The PDK used here is ASAP7 with modified .lib files: the timing, capacitance and power values were changed, while the .lef, .gds and wire RC files are unchanged. All results below are for the modified .lib, and differ from what the original PDK gives.

`src/rtl/multicycle_control_unit.sv`:
```
// Multi-cycle RV32I control FSM; INSTRET_COUNTER_EN adds the instret retired-instruction counter port.
// Latency with zero-wait acks: branch 3, ALU/LUI/AUIPC/JAL/JALR/store 4, load 5 cycles.
// Backpressure: im_req/dm_req held until ack; MEM_TIMEOUT unacked cycles (0 = never) trap with bus_error.
module multicycle_control_unit #(
    parameter int MEM_TIMEOUT = 16,
    parameter int CNT_W       = 32
) (
    input  logic             clk,
    input  logic             rst,
    input  logic [6:0]       opcode,
    input  logic [2:0]       funct3,
    input  logic [6:0]       funct7,
    input  logic             branch_taken,
    input  logic             im_ack,
    input  logic             dm_ack,
    output logic             im_req,
    output logic             ir_write,
    output logic             dm_req,
    output logic             dm_write,
    output logic [2:0]       dm_ctrl,
    output logic             ru_write,
    output logic [1:0]       ru_data_src,
    output logic [3:0]       alu_op,
    output logic [1:0]       alu_a_src,
    output logic             alu_b_src,
    output logic [2:0]       imm_src,
    output logic [4:0]       br_op,
    output logic             pc_write,
    output logic [1:0]       pc_src,
    output logic             illegal_instr,
    output logic             bus_error
`ifdef INSTRET_COUNTER_EN
    ,
    output logic [CNT_W-1:0] instret
`endif
);

    localparam logic [2:0] S_FETCH  = 3'd0;
    localparam logic [2:0] S_DECODE = 3'd1;
    localparam logic [2:0] S_EXEC   = 3'd2;
    localparam logic [2:0] S_MEM    = 3'd3;
    localparam logic [2:0] S_WB     = 3'd4;
    localparam logic [2:0] S_TRAP   = 3'd5;

    localparam logic [6:0] OP_R     = 7'b0110011;
    localparam logic [6:0] OP_IMM   = 7'b0010011;
    localparam logic [6:0] OP_LOAD  = 7'b0000011;
    localparam logic [6:0] OP_STORE = 7'b0100011;
    localparam logic [6:0] OP_AUIPC = 7'b0010111;
    localparam logic [6:0] OP_LUI   = 7'b0110111;
    localparam logic [6:0] OP_BR    = 7'b1100011;
    localparam logic [6:0] OP_JAL   = 7'b1101111;
    localparam logic [6:0] OP_JALR  = 7'b1100111;

    localparam int              WCNT_W     = (MEM_TIMEOUT > 1) ? $clog2(MEM_TIMEOUT) : 1;
    localparam logic [WCNT_W-1:0] WAIT_LAST = WCNT_W'(MEM_TIMEOUT - 1);
    localparam logic            TIMEOUT_EN = (MEM_TIMEOUT != 0);

    logic [2:0]        state, state_nx;
    logic [WCNT_W-1:0] wait_cnt, wait_nx;
    logic              illegal_q, bus_err_q;
    logic              legal, is_store, waiting, ack_now, timeout;
    logic [2:0]        imm_sel;
    logic              unused_funct7;

    assign unused_funct7 = ^{funct7[6], funct7[4:0]};
    assign is_store      = (opcode == OP_STORE);
    assign waiting       = (state == S_FETCH) || (state == S_MEM);
    assign ack_now       = (state == S_FETCH) ? im_ack : dm_ack;
    // An ack in the limit cycle wins over the timeout.
    assign timeout       = TIMEOUT_EN && waiting && !ack_now && (wait_cnt == WAIT_LAST);

    always_comb begin
        legal = 1'b0;
        case (opcode)
            OP_R, OP_IMM, OP_LOAD, OP_STORE, OP_AUIPC,
            OP_LUI, OP_BR, OP_JAL, OP_JALR: legal = 1'b1;
            default:                        legal = 1'b0;
        endcase
        case (opcode)
            OP_STORE:         imm_sel = 3'b001;
            OP_BR:            imm_sel = 3'b010;
            OP_JAL:           imm_sel = 3'b011;
            OP_LUI, OP_AUIPC: imm_sel = 3'b100;
            default:          imm_sel = 3'b000;
        endcase
    end

    always_comb begin
        state_nx = state;
        case (state)
            S_FETCH:  if (im_ack) state_nx = S_DECODE;
                      else if (timeout) state_nx = S_TRAP;
            S_DECODE: state_nx = legal ? S_EXEC : S_TRAP;
            S_EXEC:   if (opcode == OP_BR) state_nx = S_FETCH;
                      else if (opcode == OP_LOAD || is_store) state_nx = S_MEM;
                      else state_nx = S_WB;
            S_MEM:    if (dm_ack) state_nx = is_store ? S_FETCH : S_WB;
                      else if (timeout) state_nx = S_TRAP;
            S_WB:     state_nx = S_FETCH;
            default:  state_nx = S_TRAP;
        endcase
        wait_nx = (waiting && !ack_now && state_nx == state) ? wait_cnt + WCNT_W'(1) : '0;
    end

    always_comb begin
        im_req      = 1'b0;
        ir_write    = 1'b0;
        dm_req      = 1'b0;
        dm_write    = 1'b0;
        dm_ctrl     = 3'b000;
        ru_write    = 1'b0;
        ru_data_src = 2'b00;
        alu_op      = 4'b0000;
        alu_a_src   = 2'b00;
        alu_b_src   = 1'b0;
        imm_src     = 3'b000;
        br_op       = 5'b00000;
        pc_write    = 1'b0;
        pc_src      = 2'b00;
        if (!rst) begin
            case (state)
                S_FETCH: begin
                    im_req   = 1'b1;
                    ir_write = im_ack;
                end
                S_DECODE: imm_src = imm_sel;
                S_EXEC: begin
                    imm_src = imm_sel;
                    case (opcode)
                        OP_R:   alu_op = {funct7[5], funct3};
                        OP_IMM: begin
                            // Only shifts use funct7[5] (SRLI/SRAI); other immediates overlap it.
                            alu_op    = (funct3 == 3'b001 || funct3 == 3'b101) ?
                                        {funct7[5], funct3} : {1'b0, funct3};
                            alu_b_src = 1'b1;
                        end
                        OP_LOAD, OP_STORE, OP_JALR: alu_b_src = 1'b1;
                        OP_AUIPC: begin
                            alu_a_src = 2'b01;
                            alu_b_src = 1'b1;
                        end
                        OP_BR: begin
                            br_op    = {2'b01, funct3};
                            pc_write = 1'b1;
                            pc_src   = branch_taken ? 2'b01 : 2'b00;
                        end
                        default: ;
                    endcase
                end
                S_MEM: begin
                    dm_req   = 1'b1;
                    dm_ctrl  = funct3;
                    dm_write = is_store;
                    pc_write = dm_ack && is_store;
                end
                S_WB: begin
                    ru_write = 1'b1;
                    pc_write = 1'b1;
                    case (opcode)
                        OP_LOAD: ru_data_src = 2'b01;
                        OP_LUI:  ru_data_src = 2'b11;
                        OP_JAL: begin
                            ru_data_src = 2'b10;
                            pc_src      = 2'b01;
                            br_op       = 5'b10000;
                        end
                        OP_JALR: begin
                            ru_data_src = 2'b10;
                            pc_src      = 2'b10;
                            br_op       = 5'b10000;
                        end
                        default: ;
                    endcase
                end
                default: ;
            endcase
        end
    end

    assign illegal_instr = illegal_q & ~rst;
    assign bus_error     = bus_err_q & ~rst;

    always_ff @(posedge clk) begin
        if (rst) begin
            state     <= S_FETCH;
            wait_cnt  <= '0;
            illegal_q <= 1'b0;
            bus_err_q <= 1'b0;
        end else begin
            state    <= state_nx;
            wait_cnt <= wait_nx;
            if (state == S_DECODE && !legal) illegal_q <= 1'b1;
            if (timeout) bus_err_q <= 1'b1;
        end
    end

`ifdef INSTRET_COUNTER_EN
    logic [CNT_W-1:0] instret_q;

    always_ff @(posedge clk) begin
        if (rst) instret_q <= '0;
        else if (pc_write && state != S_TRAP) instret_q <= instret_q + CNT_W'(1);
    end

    assign instret = rst ? '0 : instret_q;
`else
    localparam int unused_cnt_w = CNT_W;
`endif

endmodule

```
`config.mk`:
```
export PLATFORM = asap7
export DESIGN_NAME = multicycle_control_unit
export DESIGN_NICKNAME = d
export VERILOG_FILES = /design/src/rtl/multicycle_control_unit.sv
export SDC_FILE = /design/constraint.sdc
export NUM_CORES = 1
export LEC_CHECK = 0
export BC_NLDM_LIB_FILES = /design/modified/asap7sc7p5t_AO_RVT_FF_nldm_211120.lib /design/modified/asap7sc7p5t_INVBUF_RVT_FF_nldm_220122.lib /design/modified/asap7sc7p5t_OA_RVT_FF_nldm_211120.lib /design/modified/asap7sc7p5t_SIMPLE_RVT_FF_nldm_211120.lib /design/modified/asap7sc7p5t_SEQ_RVT_FF_nldm_220123.lib
export BUFFER_PORTS_ARGS = -buffer_cell BUFx2_ASAP7_75t_R
export CORE_ASPECT_RATIO = 0.7
export CORE_MARGIN = 2.5
export CORE_UTILIZATION = 48
export CORNER = BC
export DETAILED_ROUTE_END_ITERATION = 8
export PLACE_DENSITY = 0.79
export SLEW_MARGIN = 20
export SYNTH_ARGS = -nofsm -noshare
export SYNTH_HDL_FRONTEND = slang
export SYNTH_SLANG_ARGS = --single-unit
```
`constraint.sdc`:
```
# times in ps, capacitances in fF
create_clock -name clk -period 180 [get_ports clk]
set_clock_uncertainty 20 [all_clocks]
set_input_delay 9 -clock clk [delete_from_list [all_inputs] [get_ports clk]]
set_output_delay 9 -clock clk [all_outputs]
set_load 2 [all_outputs]
```
`asap7_excerpts/config.mk`:
```
# Some lines of asap7/config.mk
# The design's config.mk overrides what is set with ?=.
export DONT_USE_CELLS          = *x1p*_ASAP7* *xp*_ASAP7*
export DONT_USE_CELLS          += SDF* ICG*
export IO_PLACER_H             ?= M4
export IO_PLACER_V             ?= M5
export MIN_ROUTING_LAYER       ?= M2
export MIN_CLK_ROUTING_LAYER   ?= M4
export MAX_ROUTING_LAYER       ?= M7
```
`asap7_excerpts/tech.lef`:
```
# Some lines of asap7/lef/asap7_tech_1x_201209.lef
LAYER M1
  TYPE ROUTING ;
  DIRECTION VERTICAL ;
  PITCH 0.036 ;
  WIDTH 0.018 ;
END M1
LAYER M2
  TYPE ROUTING ;
  DIRECTION HORIZONTAL ;
  WIDTH 0.018 ;
  PITCH 0.045 0.036 ;
END M2
LAYER M3
  TYPE ROUTING ;
  DIRECTION VERTICAL ;
  PITCH 0.036 ;
  WIDTH 0.018 ;
END M3
LAYER M4
  TYPE ROUTING ;
  DIRECTION HORIZONTAL ;
  PITCH 0.048 ;
  WIDTH 0.024 ;
END M4
LAYER M5
  TYPE ROUTING ;
  DIRECTION VERTICAL ;
  PITCH 0.048 ;
  WIDTH 0.024 ;
END M5
LAYER M6
  TYPE ROUTING ;
  DIRECTION HORIZONTAL ;
  PITCH 0.064 ;
  WIDTH 0.032 ;
END M6
LAYER M7
  TYPE ROUTING ;
  DIRECTION VERTICAL ;
  PITCH 0.064 ;
  WIDTH 0.032 ;
  TYPE ROUTING ;
  DIRECTION VERTICAL ;
END M7
# Some lines of asap7/lef/asap7sc7p5t_28_R_1x_220121a.lef
SITE asap7sc7p5t
  CLASS CORE ;
  SIZE 0.054 BY 0.270 ;
END asap7sc7p5t
```
`asap7_excerpts/setRC.tcl`:
```
# Some lines of asap7/setRC.tcl
# kohm/um and fF/um, for estimates until the routed wires are extracted.
set_layer_rc -layer M2 -resistance 4.62311E-02 -capacitance 1.84542E-01
set_layer_rc -layer M3 -resistance 3.63251E-02 -capacitance 1.53955E-01
set_layer_rc -layer M4 -resistance 2.03083E-02 -capacitance 1.89434E-01
set_layer_rc -layer M5 -resistance 1.93005E-02 -capacitance 1.71593E-01
set_layer_rc -layer M6 -resistance 1.18619E-02 -capacitance 1.76146E-01
set_layer_rc -layer M7 -resistance 1.25311E-02 -capacitance 1.47030E-01
set_wire_rc -signal -resistance 3.23151E-02 -capacitance 1.73323E-01
set_wire_rc -clock -resistance 5.13971E-02 -capacitance 1.44549E-01
```
`asap7_excerpts/modified/cells.lib`:
```
/* Modified .lib (not the original ASAP7 values) */
/* Excerpt of the modified library that the flow read. It holds, for a selection of cell families,
   the type with the most instances after synthesis of run 1. It also covers part of the worst setup
   path after layout of run 1. Delay tables are given for some arcs of that path, cut to the rows
   and columns near its slews and loads. Further tables are examples, with their first few index
   points only. Units and nominal conditions, the same in each file, are given once. Other cells,
   attributes and tables are omitted. */
/* /design/modified/asap7sc7p5t_AO_RVT_FF_nldm_211120.lib (modified) */
library (asap7sc7p5t_AO_RVT_FF_nldm_211120) {
  delay_model : table_lookup;
  capacitive_load_unit (1,ff);
  leakage_power_unit : "1pW";
  time_unit : "1ps";
  voltage_unit : "1V";
  input_threshold_pct_fall : 50;
  input_threshold_pct_rise : 50;
  nom_voltage : 0.77;
  output_threshold_pct_fall : 50;
  output_threshold_pct_rise : 50;
  slew_lower_threshold_pct_fall : 10;
  slew_lower_threshold_pct_rise : 10;
  slew_upper_threshold_pct_fall : 90;
  slew_upper_threshold_pct_rise : 90;
  lu_table_template (delay_template_7x7_x1) {
    variable_1 : input_net_transition;
    variable_2 : total_output_net_capacitance;
  }
  cell (AO21x1_ASAP7_75t_R) {
    area : 0.08748;
    leakage_power () {
      value : 141.066;
    }
    pin (Y) {
      direction : output;
      function : "(A1 * A2) + (B)";
      timing () {
        related_pin : "A1";
        timing_sense : positive_unate;
        timing_type : combinational;
        cell_rise (delay_template_7x7_x1) {
          index_1 ("5, 10");
          index_2 ("0.72, 1.44, 2.88");
          values ( \
            "8.4908, 10.0572, 12.8628", \
            "9.09537, 10.6643, 13.4662" \
          );
        }
      }
    }
    pin (A1) {
      direction : input;
      capacitance : 0.638608;
    }
    pin (A2) {
      direction : input;
      capacitance : 0.653198;
    }
    pin (B) {
      direction : input;
      capacitance : 0.653497;
    }
  }
}
/* /design/modified/asap7sc7p5t_INVBUF_RVT_FF_nldm_220122.lib (modified) */
library (asap7sc7p5t_INVBUF_RVT_FF_nldm_211120) {
  lu_table_template (delay_template_7x7_x1) {
    variable_1 : input_net_transition;
    variable_2 : total_output_net_capacitance;
  }
  cell (BUFx2_ASAP7_75t_R) {
    area : 0.0729;
    leakage_power () {
      value : 146.124;
    }
    pin (Y) {
      direction : output;
      function : "A";
      timing () {
        related_pin : "A";
        timing_sense : positive_unate;
        timing_type : combinational;
        cell_rise (delay_template_7x7_x1) {
          index_1 ("5, 10");
          index_2 ("1.44, 2.88");
          values ( \
            "10.0097, 11.8137", \
            "11.2125, 13.0119" \
          );
        }
      }
    }
    pin (A) {
      direction : input;
      capacitance : 0.634746;
    }
  }
  cell (BUFx3_ASAP7_75t_R) {
    area : 0.08748;
    pin (Y) {
      direction : output;
      function : "A";
      timing () {
        related_pin : "A";
        timing_sense : positive_unate;
        timing_type : combinational;
        cell_fall (delay_template_7x7_x1) {
          index_1 ("10, 20, 40");
          index_2 ("2.88, 5.76, 11.52");
          values ( \
            "12.0126, 14.1261, 17.8698", \
            "14.4154, 16.5329, 20.2866", \
            "18.0909, 20.3023, 24.1298" \
          );
        }
      }
    }
    pin (A) {
      direction : input;
      capacitance : 0.762864;
    }
  }
  cell (INVx1_ASAP7_75t_R) {
    area : 0.04374;
    leakage_power () {
      value : 52.1859;
    }
    pin (Y) {
      direction : output;
      function : "!A";
    }
    pin (A) {
      direction : input;
      capacitance : 0.820459;
    }
  }
  cell (INVx3_ASAP7_75t_R) {
    area : 0.0729;
    pin (Y) {
      direction : output;
      function : "!A";
      timing () {
        related_pin : "A";
        timing_sense : negative_unate;
        timing_type : combinational;
        cell_rise (delay_template_7x7_x1) {
          index_1 ("10, 20");
          index_2 ("1.44, 2.88, 5.76, 11.52");
          values ( \
            "3.81144, 4.9983, 6.86781, 10.4556", \
            "4.9837, 6.5348, 8.98718, 12.7912" \
          );
        }
      }
    }
    pin (A) {
      direction : input;
      capacitance : 2.35134;
    }
  }
}
/* /design/modified/asap7sc7p5t_OA_RVT_FF_nldm_211120.lib (modified) */
library (asap7sc7p5t_OA_RVT_FF_nldm_211120) {
  lu_table_template (delay_template_7x7_x1) {
    variable_1 : input_net_transition;
    variable_2 : total_output_net_capacitance;
  }
  power_lut_template (power_template_7x7_x1) {
    variable_1 : input_transition_time;
    variable_2 : total_output_net_capacitance;
  }
  cell (OA21x2_ASAP7_75t_R) {
    area : 0.10206;
    leakage_power () {
      value : 185.877;
    }
    pin (Y) {
      direction : output;
      function : "(A1 * B) + (A2 * B)";
      timing () {
        related_pin : "A1";
        timing_sense : positive_unate;
        timing_type : combinational;
        cell_rise (delay_template_7x7_x1) {
          index_1 ("5, 10, 20");
          index_2 ("1.44, 2.88");
          values ( \
            "11.6773, 13.5666", \
            "12.7684, 14.6582", \
            "14.8604, 16.7307" \
          );
        }
      }
      internal_power () {
        related_pin : "B";
        when : "(!A1 * A2)";
        rise_power (power_template_7x7_x1) {
          index_1 ("5, 10, 20");
          index_2 ("1.44, 2.88");
          values ( \
            "0.260898, 0.272972", \
            "0.253809, 0.265081", \
            "0.248094, 0.25616" \
          );
        }
      }
    }
    pin (A1) {
      direction : input;
      capacitance : 0.797681;
    }
    pin (A2) {
      direction : input;
      capacitance : 0.836552;
    }
    pin (B) {
      direction : input;
      capacitance : 0.820854;
    }
  }
}
/* /design/modified/asap7sc7p5t_SIMPLE_RVT_FF_nldm_211120.lib (modified) */
library (asap7sc7p5t_SIMPLE_RVT_FF_nldm_250407) {
  lu_table_template (delay_template_7x7) {
    variable_1 : input_net_transition;
    variable_2 : total_output_net_capacitance;
  }
  power_lut_template (power_template_7x7) {
    variable_1 : input_transition_time;
    variable_2 : total_output_net_capacitance;
  }
  cell (AND3x1_ASAP7_75t_R) {
    area : 0.08748;
    cell_leakage_power : 114.778;
    leakage_power () {
      value : 114.778;
    }
    pin (Y) {
      direction : output;
      function : "(A * B * C)";
      timing () {
        related_pin : "B";
        timing_sense : positive_unate;
        timing_type : combinational;
        cell_rise (delay_template_7x7) {
          index_1 ("10, 20");
          index_2 ("0.72, 1.44");
          values ( \
            "10.454, 11.9862", \
            "11.5518, 13.0925" \
          );
        }
      }
      timing () {
        related_pin : "C";
        timing_sense : positive_unate;
        timing_type : combinational;
        cell_rise (delay_template_7x7) {
          index_1 ("5, 10, 20");
          index_2 ("2.88, 5.76");
          values ( \
            "14.273, 18.9925", \
            "14.6668, 19.3818", \
            "15.3861, 20.1099" \
          );
        }
      }
      internal_power () {
        related_pin : "C";
        rise_power (power_template_7x7) {
          index_1 ("5, 10");
          index_2 ("0.72, 1.44, 2.88");
          values ( \
            "0.264351, 0.27153, 0.280193", \
            "0.256556, 0.263658, 0.272348" \
          );
        }
      }
    }
    pin (A) {
      direction : input;
      capacitance : 0.757854;
    }
    pin (B) {
      direction : input;
      capacitance : 0.710439;
    }
    pin (C) {
      direction : input;
      capacitance : 0.748684;
    }
  }
  cell (AND3x4_ASAP7_75t_R) {
    area : 0.20412;
    pin (Y) {
      direction : output;
      function : "(A * B * C)";
      timing () {
        related_pin : "B";
        timing_sense : positive_unate;
        timing_type : combinational;
        cell_rise (delay_template_7x7) {
          index_1 ("5, 10");
          index_2 ("2.88, 5.76, 11.52");
          values ( \
            "11.9576, 13.6999, 16.5883", \
            "12.6322, 14.373, 17.2621" \
          );
        }
      }
    }
    pin (A) {
      direction : input;
      capacitance : 1.2589;
    }
    pin (B) {
      direction : input;
      capacitance : 1.20722;
    }
    pin (C) {
      direction : input;
      capacitance : 1.24838;
    }
  }
  cell (NAND2x1_ASAP7_75t_R) {
    area : 0.08748;
    cell_leakage_power : 128.52;
    leakage_power () {
      value : 128.52;
    }
    pin (Y) {
      direction : output;
      function : "(!A) + (!B)";
      timing () {
        related_pin : "A";
        timing_sense : negative_unate;
        timing_type : combinational;
        cell_rise (delay_template_7x7) {
          index_1 ("5, 10");
          index_2 ("0.72, 1.44");
          values ( \
            "4.57541, 5.75675", \
            "5.54245, 6.73084" \
          );
        }
      }
    }
    pin (A) {
      direction : input;
      capacitance : 1.29478;
    }
    pin (B) {
      direction : input;
      capacitance : 1.29666;
    }
  }
  cell (NOR2x1_ASAP7_75t_R) {
    area : 0.08748;
    cell_leakage_power : 90.3696;
    leakage_power () {
      value : 90.3696;
    }
    pin (Y) {
      direction : output;
      function : "(!A * !B)";
      timing () {
        related_pin : "A";
        timing_sense : negative_unate;
        timing_type : combinational;
        cell_rise (delay_template_7x7) {
          index_1 ("5, 10, 20");
          index_2 ("0.72, 1.44, 2.88");
          values ( \
            "4.94239, 6.31843, 9.00979", \
            "5.83015, 7.25011, 9.95494", \
            "6.97387, 8.66686, 11.6724" \
          );
        }
      }
    }
    pin (A) {
      direction : input;
      capacitance : 1.13302;
    }
    pin (B) {
      direction : input;
      capacitance : 1.14836;
    }
  }
  cell (OR3x1_ASAP7_75t_R) {
    area : 0.08748;
    cell_leakage_power : 125.228;
    leakage_power () {
      value : 125.228;
    }
    pin (Y) {
      direction : output;
      function : "(A) + (B) + (C)";
      timing () {
        related_pin : "A";
        timing_sense : positive_unate;
        timing_type : combinational;
        cell_rise (delay_template_7x7) {
          index_1 ("5, 10");
          index_2 ("0.72, 1.44");
          values ( \
            "6.29088, 7.60164", \
            "7.17709, 8.4895" \
          );
        }
      }
    }
    pin (A) {
      direction : input;
      capacitance : 0.705991;
    }
    pin (B) {
      direction : input;
      capacitance : 0.662242;
    }
    pin (C) {
      direction : input;
      capacitance : 0.697969;
    }
  }
  cell (TIELOx1_ASAP7_75t_R) {
    area : 0.04374;
    cell_leakage_power : 3.85154;
    leakage_power () {
      value : 3.85154;
    }
    pin (L) {
      direction : output;
      function : "0";
    }
  }
  cell (XOR2x2_ASAP7_75t_R) {
    area : 0.16038;
    cell_leakage_power : 400.609;
    leakage_power () {
      value : 400.609;
    }
    pin (Y) {
      direction : output;
      function : "(A * !B) + (!A * B)";
      timing () {
        related_pin : "A";
        timing_sense : non_unate;
        timing_type : combinational;
        cell_rise (delay_template_7x7) {
          index_1 ("5, 10");
          index_2 ("1.44, 2.88, 5.76");
          values ( \
            "15.7255, 17.4855, 20.4814", \
            "16.7244, 18.4872, 21.4825" \
          );
        }
      }
    }
    pin (A) {
      direction : input;
      capacitance : 0.926118;
    }
    pin (B) {
      direction : input;
      capacitance : 1.00602;
    }
  }
}
/* /design/modified/asap7sc7p5t_SEQ_RVT_FF_nldm_220123.lib (modified) */
library (asap7sc7p5t_SEQ_RVT_FF_nldm_220123) {
  lu_table_template (delay_template_7x7) {
    variable_1 : input_net_transition;
    variable_2 : total_output_net_capacitance;
  }
  power_lut_template (passive_power_template_7x1) {
    variable_1 : input_transition_time;
  }
  cell (DFFHQNx1_ASAP7_75t_R) {
    area : 0.2916;
    leakage_power () {
      value : 206.456;
    }
    pin (QN) {
      direction : output;
      function : "IQN";
      timing () {
        related_pin : "CLK";
        timing_sense : non_unate;
        timing_type : rising_edge;
        cell_fall (delay_template_7x7) {
          index_1 ("10, 20");
          index_2 ("0.72, 1.44");
          values ( \
            "37.7955, 41.7952", \
            "40.8363, 44.8371" \
          );
        }
      }
    }
    pin (CLK) {
      direction : input;
      capacitance : 0.584651;
      internal_power () {
        when : "(!D * !QN)";
        fall_power (passive_power_template_7x1) {
          index_1 ("5, 10");
          values ( \
            "0.737237, 0.731286" \
          );
        }
      }
    }
    pin (D) {
      direction : input;
      capacitance : 0.695912;
    }
    ff (IQN,IQNN) {
      clocked_on : "CLK";
      next_state : "!D";
    }
  }
}
```
(results with the modified .lib)
== Use of the excerpt's cells after synthesis of run 1 ==
{| class="wikitable"
|+ Cells by type
! cell type !! number !! area (um^2)
|-
| AND3x1 || 21 || 1.837
|-
| OA21x2 || 13 || 1.327
|-
| INVx1 || 12 || 0.525
|-
| DFFHQNx1 || 9 || 2.624
|-
| AO21x1 || 4 || 0.350
|-
| NAND2x1 || 4 || 0.350
|-
| NOR2x1 || 4 || 0.350
|-
| OR3x1 || 4 || 0.350
|-
| BUFx2 || 2 || 0.146
|-
| INVx3 || 2 || 0.146
|-
| AND3x4 || 1 || 0.204
|-
| XOR2x2 || 1 || 0.160
|-
| BUFx3 || 1 || 0.087
|-
| TIELOx1 || 1 || 0.044
|-
| types not in the excerpt (17) || 47 || 5.278
|-
| all cells || 126 || 13.778
|}

== Slew, load and delay along the final worst setup path of run 1 ==
With extracted wires. A load is pins plus wire; the timer also models wire resistance, so a delay can differ from the table's value at that load.

* Path type: register -> output
* Launch clock arrival: 22.5 ps

{| class="wikitable"
|+ Arcs
! cell type !! pins !! transitions !! input wire delay (ps) !! input slew (ps) !! fanout !! output load (fF) !! cell delay (ps) !! arrival at the output (ps)
|-
| DFFHQNx1 || CLK -> QN || rise -> fall || 0.0 || 11.3 || 1 || 0.83 || 38.8 || 61.3
|-
| BUFx3 || A -> Y || fall -> fall || 0.1 || 14.9 || 6 || 6.56 || 15.4 || 76.7
|-
| INVx3 || A -> Y || fall -> rise || 0.9 || 12.1 || 5 || 4.59 || 6.4 || 84.1
|-
| AND3x4 || B -> Y || rise -> rise || 0.2 || 8.7 || 5 || 5.09 || 13.6 || 97.9
|-
| AND2x4 || B -> Y || rise -> rise || 0.6 || 8.7 || 7 || 6.21 || 10.3 || 108.8
|-
| AND3x1 || C -> Y || rise -> rise || 0.7 || 8.8 || 4 || 3.29 || 15.1 || 124.7
|-
| AND3x1 || B -> Y || rise -> rise || 0.3 || 14.4 || 1 || 0.72 || 10.9 || 135.8
|-
| BUFx2 || A -> Y || rise -> rise || 0.1 || 5.3 || 1 || 2.52 || 11.3 || 147.2
|}

* Arrival time: 147.6 ps
* Required time: 151.0 ps
* Slack: 3.4 ps

(results with the modified .lib)
==> results of run 1 <==
-- worst paths after layout --
path                            slack (ps)              startpoint                     end
worst min-delay path                     2                  dm_ack     state[1]$_SDFF_PP0_
worst max-delay path                     3     state[1]$_SDFF_PP0_               alu_op[3]
worst min register to register          24  bus_err_q$_SDFFE_PP0P_  bus_err_q$_SDFFE_PP0P_
worst max register to register          11     state[1]$_SDFF_PP0_  wait_cnt[3]$_SDFF_PP0_
-- state kept, by name, indices dropped and copies added, names as in the netlist --
register / flops
wait_cnt: 4
bus_err_q: 1
illegal_q: 1
state: 3
-- metal layers --
| metal | vias to the layer above | wire (um) | track usage |
|---|---|---|---|
| M1 | 567 | - | - |
| M2 | 690 | 135 | 0.0857 |
| M3 | 118 | 173 | 0.0789 |
| M4 | 35 | 68 | 0.0316 |
| M5 | 0 | 46 | 0.0304 |
| M6 | 0 | 0 | 0 |
| M7 | - | 0 | 0 |
-- what timing repair did --
action,in CTS,in global routing
endpoints found under the hold margin,9,0
setup buffers,0,2
hold buffers,12,0
setup endpoints to repair,0,1
-- report_power, final --
part	switching (mW)	internal [mW]	total (mW)
Sequential	0.00297	0.0853	0.0883
Clock	0.0296	0.0240	0.0536
Combinational	0.0606	0.0443	0.105
-- area by class of cell --
class | instances | area [sq um] | area share
multi-input cells | 97 | 9.94 | 0.519
repair buffers | 63 | 4.69 | 0.245
flip-flops and latches | 9 | 2.62 | 0.137
well taps | 30 | 0.875 | 0.0457
inverters | 14 | 0.671 | 0.0350
clock buffers | 4 | 0.292 | 0.0152
tie cells | 1 | 0.0437 | 0.00228
-- worst max-delay path, cell delays in order, from the launching register on --
cell and delay, ps:
DFFHQNx1 39, BUFx3 15, INVx3 6, AND3x4 14
AND2x4 10, AND3x1 15, AND3x1 11, BUFx2 11
-- logic make-up (layout without fill, tap and decap cells) --
| logic type | Yosys count | count (layout) | share of synthesized area |
|---|---|---|---|
| xor+xnor | 1 | 1 | 0.0116 |
| other cells | 1 | 1 | 0.00317 |
| buf+inv | 19 | 81 | 0.0847 |
| simple gates | 67 | 67 | 0.479 |
| compound gates | 29 | 29 | 0.231 |
| flops | 9 | 9 | 0.190 |
-- synth_stat cells --
master    instances
AND4x1            3
OR2x2             2
INVx3             2
OR3x1             4
NOR2x1            4
OR4x1             2
AOI21x1           2
NAND2x1           4
AO21x1            4
OAI21x1           1
AO32x1            2
AND3x4            1
XOR2x2            1
BUFx2             2
OA21x2           13
AND2x4            2
BUFx3             1
DFFHQNx1          9
AND3x1           21
AND5x2            1
INVx1            12
NOR2x2            2
AOI211x1          2
OA211x2           4
AND4x2            3
BUFx6f            1
AND2x2           17
TIELOx1           1
OR5x1             1
BUFx4f            1
AO21x2            1
-- metrics by stage --
| step | setup TNS [ps] | std cells | hold WS, ps | utilization |
|---|---|---|---|---|
| 4_1_cts | 0 | 216 | 1.15 | 0.741 |
| 2_1_floorplan | 0 | 126 | -10.5 | - |
| 6_report | 0 | 218 | 1.89 | 0.748 |
| 3_3_place_gp | 0 | 200 | 4.64 | 0.696 |
| 3_5_place_dp | 0 | 200 | 5.22 | 0.696 |
| 5_1_grt | -0.653 | 218 | 1.63 | 0.748 |
==> impl_metrics.toml, run 1 <==
[floorplan]
core_area_sq_um = 25.6
rows = 15
die_height_um = 9.48
dieArea_sq_um = 108
pin_count = 52
die_w_um = 11.4
initial_core_util = 0.538

[timing]
slew_viol_final = 0
post-route-period-util = 0.981
final-setup-viol-count = 0
setup_slack_ps = 3.42
hold_viol_final = 0
worstMarginPinSlew_ps = 46.5
min_period_ps = 177
maxSlewHeadroom = 0.855
max_freq_ghz = 5.66

[global_routing]
track_usage = 0.0457
grt_max_degree = 12
grt_pass1_vias = 1332
grt_overflow_total = 0
grt_pass1_wl_um = 642

[placement]
place.gp.congestion = 0.481
dp_hpwl_um = 350
postPlaceCellArea_sq_um = 17.8
place_ws_ps = 29.0
port_buffers = 44

[clock_tree]
cts.reportedPaths.clkPinSlew_ps = 11
cts_buffers = 3
htree_levels = 1
clk_path_buf_depth = 2
cts.repair.resized = 0
clock_sinks = 9
clkLatencyLatePin_ps = 23
cts_tree = "done"
cts-root-buf = "BUFx2"

[final_layout]
fillers = 149
final_cell_mix = "60 x BUFx2, 21 x AND3x1, 17 x AND2x2"
layout_commonest_cell = "BUFx2"
antenna_cells = 0
drive_above_1_share = 0.617
area_growth_pct = 38.9
design_area_sq_um = 19.1
nets = 211

[critical_path]
arrival_ps = 148
reg2reg_depth = 9
worstPathRequired_ps = 151
end_kind = "output pin"
cp_max_fo = 7
worstSetupPathType = "register to output pin"
cp-start-kind = "register"

[routing]
drt_iter0_markers = 36
detail-route-antenna-nets = 0
viasPerCell = 6.47
num_vias = 1410
remaining_drc_errors = 0
routed_wl_um = 423
wl_per_cell_um = 1.94
first_pass_iters = 3

[synthesis]
avgSynthCellArea_sq_um = 0.109
synth.cell_area_sq_um = 13.8
syn_inst = 126
yosysTopAreaCell = "DFFHQNx1"
synth_cell_type_count = 31
synth_seq_area_share = 0.190
synthTopCellsByArea = "DFFHQNx1 19%, AND3x1 13%, AND2x2 11%"
yosys_warnings = 1
synth_top_area_share = 0.190
synth-seq-cells = 9
synth_nets = 148

[pwr]
power_density_nw_per_um2 = 12900
finalPower_uw = 247
p_leak_nw = 22.4
vdd_drop_max_uv = 2290

[run_status]
status = "complete, no violations"

[run]
maxCapViolations = 0

[hold_path]
hp-class = "input pin to register"
holdPathStages = 5
Power figures use the tool's default switching activity.
==> run 2, diff against run 1 <==
Settings changed: CORE_UTILIZATION 48 to 25, CTS_CLUSTER_SIZE set to 25, PLACE_DENSITY 0.79 to 0.46.
(results with the modified .lib)
==> impl_metrics.toml, run 2 (synthesized netlist as in run 1, its figures left out) <==
[run_status]
status = "complete, no violations"

[critical_path]
critPathTopFamily = "simple AND/OR/NAND/NOR gates"
rrSetupSlack_ps = 22
end_kind = "output pin"
slowest_stage = "DFFHQNx1"
cp_max_fo = 7
path_cells = "BUFx3 > INVx3 > AND3x4 > AND2x4 > AND3x2 > AND3x1 > BUFx2"
arrival_ps = 147
worstPathRequired_ps = 151
cp_num_buf_inv = 3
reg2reg_from = "state[1]$_SDFF_PP0_"
cpPeakStageDelay_ps = 39
reg2reg_depth = 8
worstSetupPathType = "register to output pin"
crit_start = "state[1]$_SDFF_PP0_"
cp-start-kind = "register"
timing.rr.end = "wait_cnt[3]$_SDFF_PP0_"

[clock_tree]
clkLatencyLatePin_ps = 23
cts-root-buf = "BUFx2"
cts_buffers = 3
cts_tree = "done"
clk_path_buf_depth = 2
htree_levels = 1
cts.reportedPaths.clkPinSlew_ps = 11
clock_sinks = 9

[final_layout]
layout_commonest_cell = "BUFx2"
fillers = 286
largest_reg_flops = 4
fin_util = 0.375
drive_above_1_share = 0.622
final-instance-count-excl-fill = 232
area_growth_pct = 42.1
largest-register = "wait_cnt"
multiInputGateArea_sq_um = 9.96
final_cell_mix = "59 x BUFx2, 20 x AND3x1, 17 x AND2x2"
top_regs = "wait_cnt: 4 flops, state: 3 flops"
antenna_cells = 0
seq_area_sq_um = 2.62
nets = 211

[pwr]
p_seq_frac = 0.359
power_switching_uw = 92.3
p_leak_nw = 22.5
power_density_nw_per_um2 = 12600
sw_frac_of_total = 0.375
p_int_uw = 154
vdd_drop_max_uv = 3160
p_clk_frac = 0.216
power_frac_comb = 0.426

[routing]
detail-route-antenna-nets = 0
remaining_drc_errors = 0
routed_wl_um = 430
viasPerCell = 6.00
first_pass_iters = 2
wl_per_cell_um = 1.85
num_vias = 1391
drt_iter0_markers = 32

[timing]
setup_slack_ps = 3.96
hold_viol_final = 0
slew_viol_final = 0
maxSlewHeadroom = 0.879
final-setup-viol-count = 0
fin_tns_setup_ps = 0
post-route-period-util = 0.978
min_period_ps = 176
worstMarginPinSlew_ps = 38.6
max_freq_ghz = 5.68

[global_routing]
track_usage = 0.0321
grt_pass1_vias = 1196
grt_pass1_wl_um = 643
grt_max_degree = 11
grt_overflow_total = 0

[hold_path]
hold_end = "state[1]$_SDFF_PP0_"
hp-class = "input pin to register"
hp-start = "dm_ack"
holdPathStages = 5

[floorplan]
die_height_um = 11.2
dieArea_sq_um = 156
die_w_um = 13.9
pin_count = 52
core_area_sq_um = 52.3
initial_core_util = 0.264
rows = 22

[placement]
port_buffers = 44
dp_cells = 214
place.gp.congestion = 0.548
dp_hpwl_um = 364
place_ws_ps = 28.9

[run]
maxCapViolations = 0
-- run 2: cell types whose count changed in the layout (fill, tap and decap cells not counted) --
cell / previous run / this run
BUFx3: 7 / 8
AND3x1: 21 / 20
BUFx2: 60 / 59
AND3x2: 0 / 1
-- run 2: worst max path at each step --
stage | to | slack [ps] | cells past startpoint
2_1_floorplan | state[2]$_SDFF_PP0_ | 34 | 5
3_3_place_gp | alu_op[3] | 29 | 7
3_5_place_dp | alu_op[3] | 29 | 7
4_1_cts | alu_op[3] | 2 | 7
5_1_grt | alu_op[3] | -0.01 | 7
6_report | alu_op[3] | 4 | 7
-- run 2: routing by layer --
metal / up-vias / GRT usage / share of wire / routed length (um)
M1: 567 / - / - / -
M2: 702 / 0.0677 / 0.39 / 167
M3: 90 / 0.0529 / 0.39 / 169
M4: 32 / 0.0206 / 0.12 / 51
M5: 0 / 0.0177 / 0.093 / 40
M6: 0 / 0 / 0 / 0
M7: - / 0 / 0 / 0
-- run 2: power by group through the flow --
stage	registers, mW	clock network, mW	logic [mW]
after floorplan	0.0915	0	0.0749
after global placement	0.0904	0	0.100
after detailed placement	0.0905	0	0.100
after CTS	0.0882	0.0535	0.105
after global routing	0.0883	0.0580	0.110
final	0.0882	0.0531	0.105
-- run 2: through the flow --
step	area (sq um)	hold WS [ps]	power [mW]
finish	19.6	2.08	0.246
global route	19.6	2.35	0.256
CTS	19.3	2.00	0.247
detailed placement	18.2	5.39	0.191
global placement	18.2	4.72	0.191
floorplan	13.8	-10.5	0.166
-- run 2: timing repair --
item,in CTS,in global routing
hold buffers,11,0
setup buffers,0,3
endpoints found under the setup margin,0,4
resized for setup,0,1
hold endpoints to repair,9,0
-- run 2: cell type report --
type | count | share of cell area
inverters | 14 | 0.0343
repair buffers | 63 | 0.241
well taps | 44 | 0.0655
tie cells | 1 | 0.00223
multi-input cells | 97 | 0.509
flip-flops and latches | 9 | 0.134
clock buffers | 4 | 0.0149
-- run 2: worst min-delay path, delay by kind of cell --
family / cells / cell delay (ps)
compound gates: 2 / 23
buf+inv: 3 / 25
==> run 3, diff against run 2 <==
Settings changed: CELL_PAD_IN_SITES_DETAIL_PLACEMENT set to 2, CELL_PAD_IN_SITES_GLOBAL_PLACEMENT set to 2, PLACE_DENSITY 0.46 to 0.74.
(results with the modified .lib)
==> impl_metrics.toml, run 3 (synthesized netlist as in run 1, its figures left out) <==
[run_status]
status = "complete, no violations"

[placement]
place.gp.congestion = 0.521
dp_hpwl_um = 404
dp_cells = 214
place_ws_ps = 28.3
port_buffers = 44

[routing]
m4_length_um = 52
first_pass_iters = 2
num_vias = 1409
routed_wl_um = 478
wl_per_cell_um = 2.06
remaining_drc_errors = 0
m2_length_um = 175
route.m3.wl_um = 205
viasPerCell = 6.07
drt_iter0_markers = 17
detail-route-antenna-nets = 0

[global_routing]
grt_max_degree = 12
track_usage = 0.0365
grt_pass1_wl_um = 738
grt_pass1_vias = 1409
grt_overflow_total = 0

[pwr]
power_density_nw_per_um2 = 12600
finalPower_uw = 247
power_frac_comb = 0.429
sw_frac_of_total = 0.377
vdd_drop_max_uv = 2370
p_seq_frac = 0.358
power_switching_uw = 93.0
p_leak_nw = 22.5
p_int_uw = 154
p_clk_frac = 0.213

[final_layout]
largest_reg_flops = 4
layout_commonest_cell = "BUFx2"
antenna_cells = 0
area_growth_pct = 42.0
nets = 211
largest-register = "wait_cnt"
final-instance-count-excl-fill = 232
drive_above_1_share = 0.617
final_cell_mix = "59 x BUFx2, 21 x AND3x1, 17 x AND2x2"
top_regs = "wait_cnt: 4 flops, state: 3 flops"

[critical_path]
cp-start-kind = "register"
worstSetupPathType = "register to output pin"
cp_max_fo = 7
worstPathRequired_ps = 151
rrSetupSlack_ps = 20
timing.rr.end = "wait_cnt[2]$_SDFF_PP0_"
end_kind = "output pin"
arrival_ps = 146
endpoint = "alu_op[3]"
reg2reg_from = "state[1]$_SDFF_PP0_"
reg2reg_depth = 8
crit_start = "state[1]$_SDFF_PP0_"

[run]
maxCapViolations = 0

[floorplan]
initial_core_util = 0.264
die_w_um = 13.9
die_height_um = 11.2
rows = 22
core_area_sq_um = 52.3
pin_count = 52
dieArea_sq_um = 156

[clock_tree]
clock_sinks = 9
cts.reportedPaths.clkPinSlew_ps = 11
clk_path_buf_depth = 2
cts_tree = "done"
clkLatencyLatePin_ps = 22
cts_buffers = 3
htree_levels = 1
cts-root-buf = "BUFx2"

[timing]
final-setup-viol-count = 0
setup_slack_ps = 4.72
maxSlewHeadroom = 0.854
rsz0062_at_grt = "no"
worstMarginPinSlew_ps = 46.6
slew_viol_final = 0
hold_ws_ps = 2.27
hold_viol_final = 0
post-route-period-util = 0.974
fin_tns_setup_ps = 0
min_period_ps = 175
max_freq_ghz = 5.71

[hold_path]
hp-class = "input pin to register"
[run 3: changes by cell type in the layout (fill, tap and decap cells not counted)]
cell,previous run,this run
AND3x1,20,21
AND3x2,1,0
[run 3: how the worst min path moves through the flow]
stage          startpoint                     end  cells after the start
3_3_place_gp          rst  wait_cnt[3]$_SDFF_PP0_                      3
4_1_cts            dm_ack     state[1]$_SDFF_PP0_                      5
2_1_floorplan         rst  wait_cnt[2]$_SDFF_PP0_                      2
3_5_place_dp          rst  wait_cnt[2]$_SDFF_PP0_                      3
5_1_grt            dm_ack     state[1]$_SDFF_PP0_                      5
6_report           dm_ack     state[1]$_SDFF_PP0_                      5
[run 3: power by group through the flow]
stage / clock [mW] / sequential (mW) / combinational (mW)
2_1_floorplan: 0 / 0.0915 / 0.0749
3_3_place_gp: 0 / 0.0904 / 0.100
3_5_place_dp: 0 / 0.0905 / 0.101
4_1_cts: 0.0538 / 0.0882 / 0.106
5_1_grt: 0.0566 / 0.0884 / 0.111
6_report: 0.0525 / 0.0882 / 0.106
[run 3: critical path, stage by stage (launching register included)]
cell and delay (ps):
DFFHQNx1 39, BUFx3 15, INVx3 6, AND3x4 13
AND2x4 10, AND3x1 15, AND3x1 11, BUFx2 11
[run 3: layout make-up]
class | count | area, sq um
fillers | 370 | 32.7
clock buffers | 4 | 0.292
well taps | 44 | 1.28
multi-input cells | 97 | 9.94
flip-flops and latches | 9 | 2.62
repair buffers | 63 | 4.71
inverters | 14 | 0.671
tie cells | 1 | 0.0437
[run 3: through the flow]
step,util,area [sq um]
6_report,0.374,19.6
3_3_place_gp,0.348,18.2
5_1_grt,0.374,19.6
2_1_floorplan,-,13.8
3_5_place_dp,0.348,18.2
4_1_cts,0.369,19.3
[run 3: routing by layer]
layer	track usage	vias to the layer above	part of all wire
M1	-	567	-
M2	0.0684	738	0.37
M3	0.0675	69	0.43
M4	0.0243	35	0.11
M5	0.0195	0	0.096
M6	0	0	0
M7	0	-	0
[run 3: repair_timing]
action,in CTS,in global routing
endpoints found under the setup margin,0,4
setup buffers,0,3
endpoints found under the hold margin,9,0
hold buffers,11,0
resized for setup,0,0
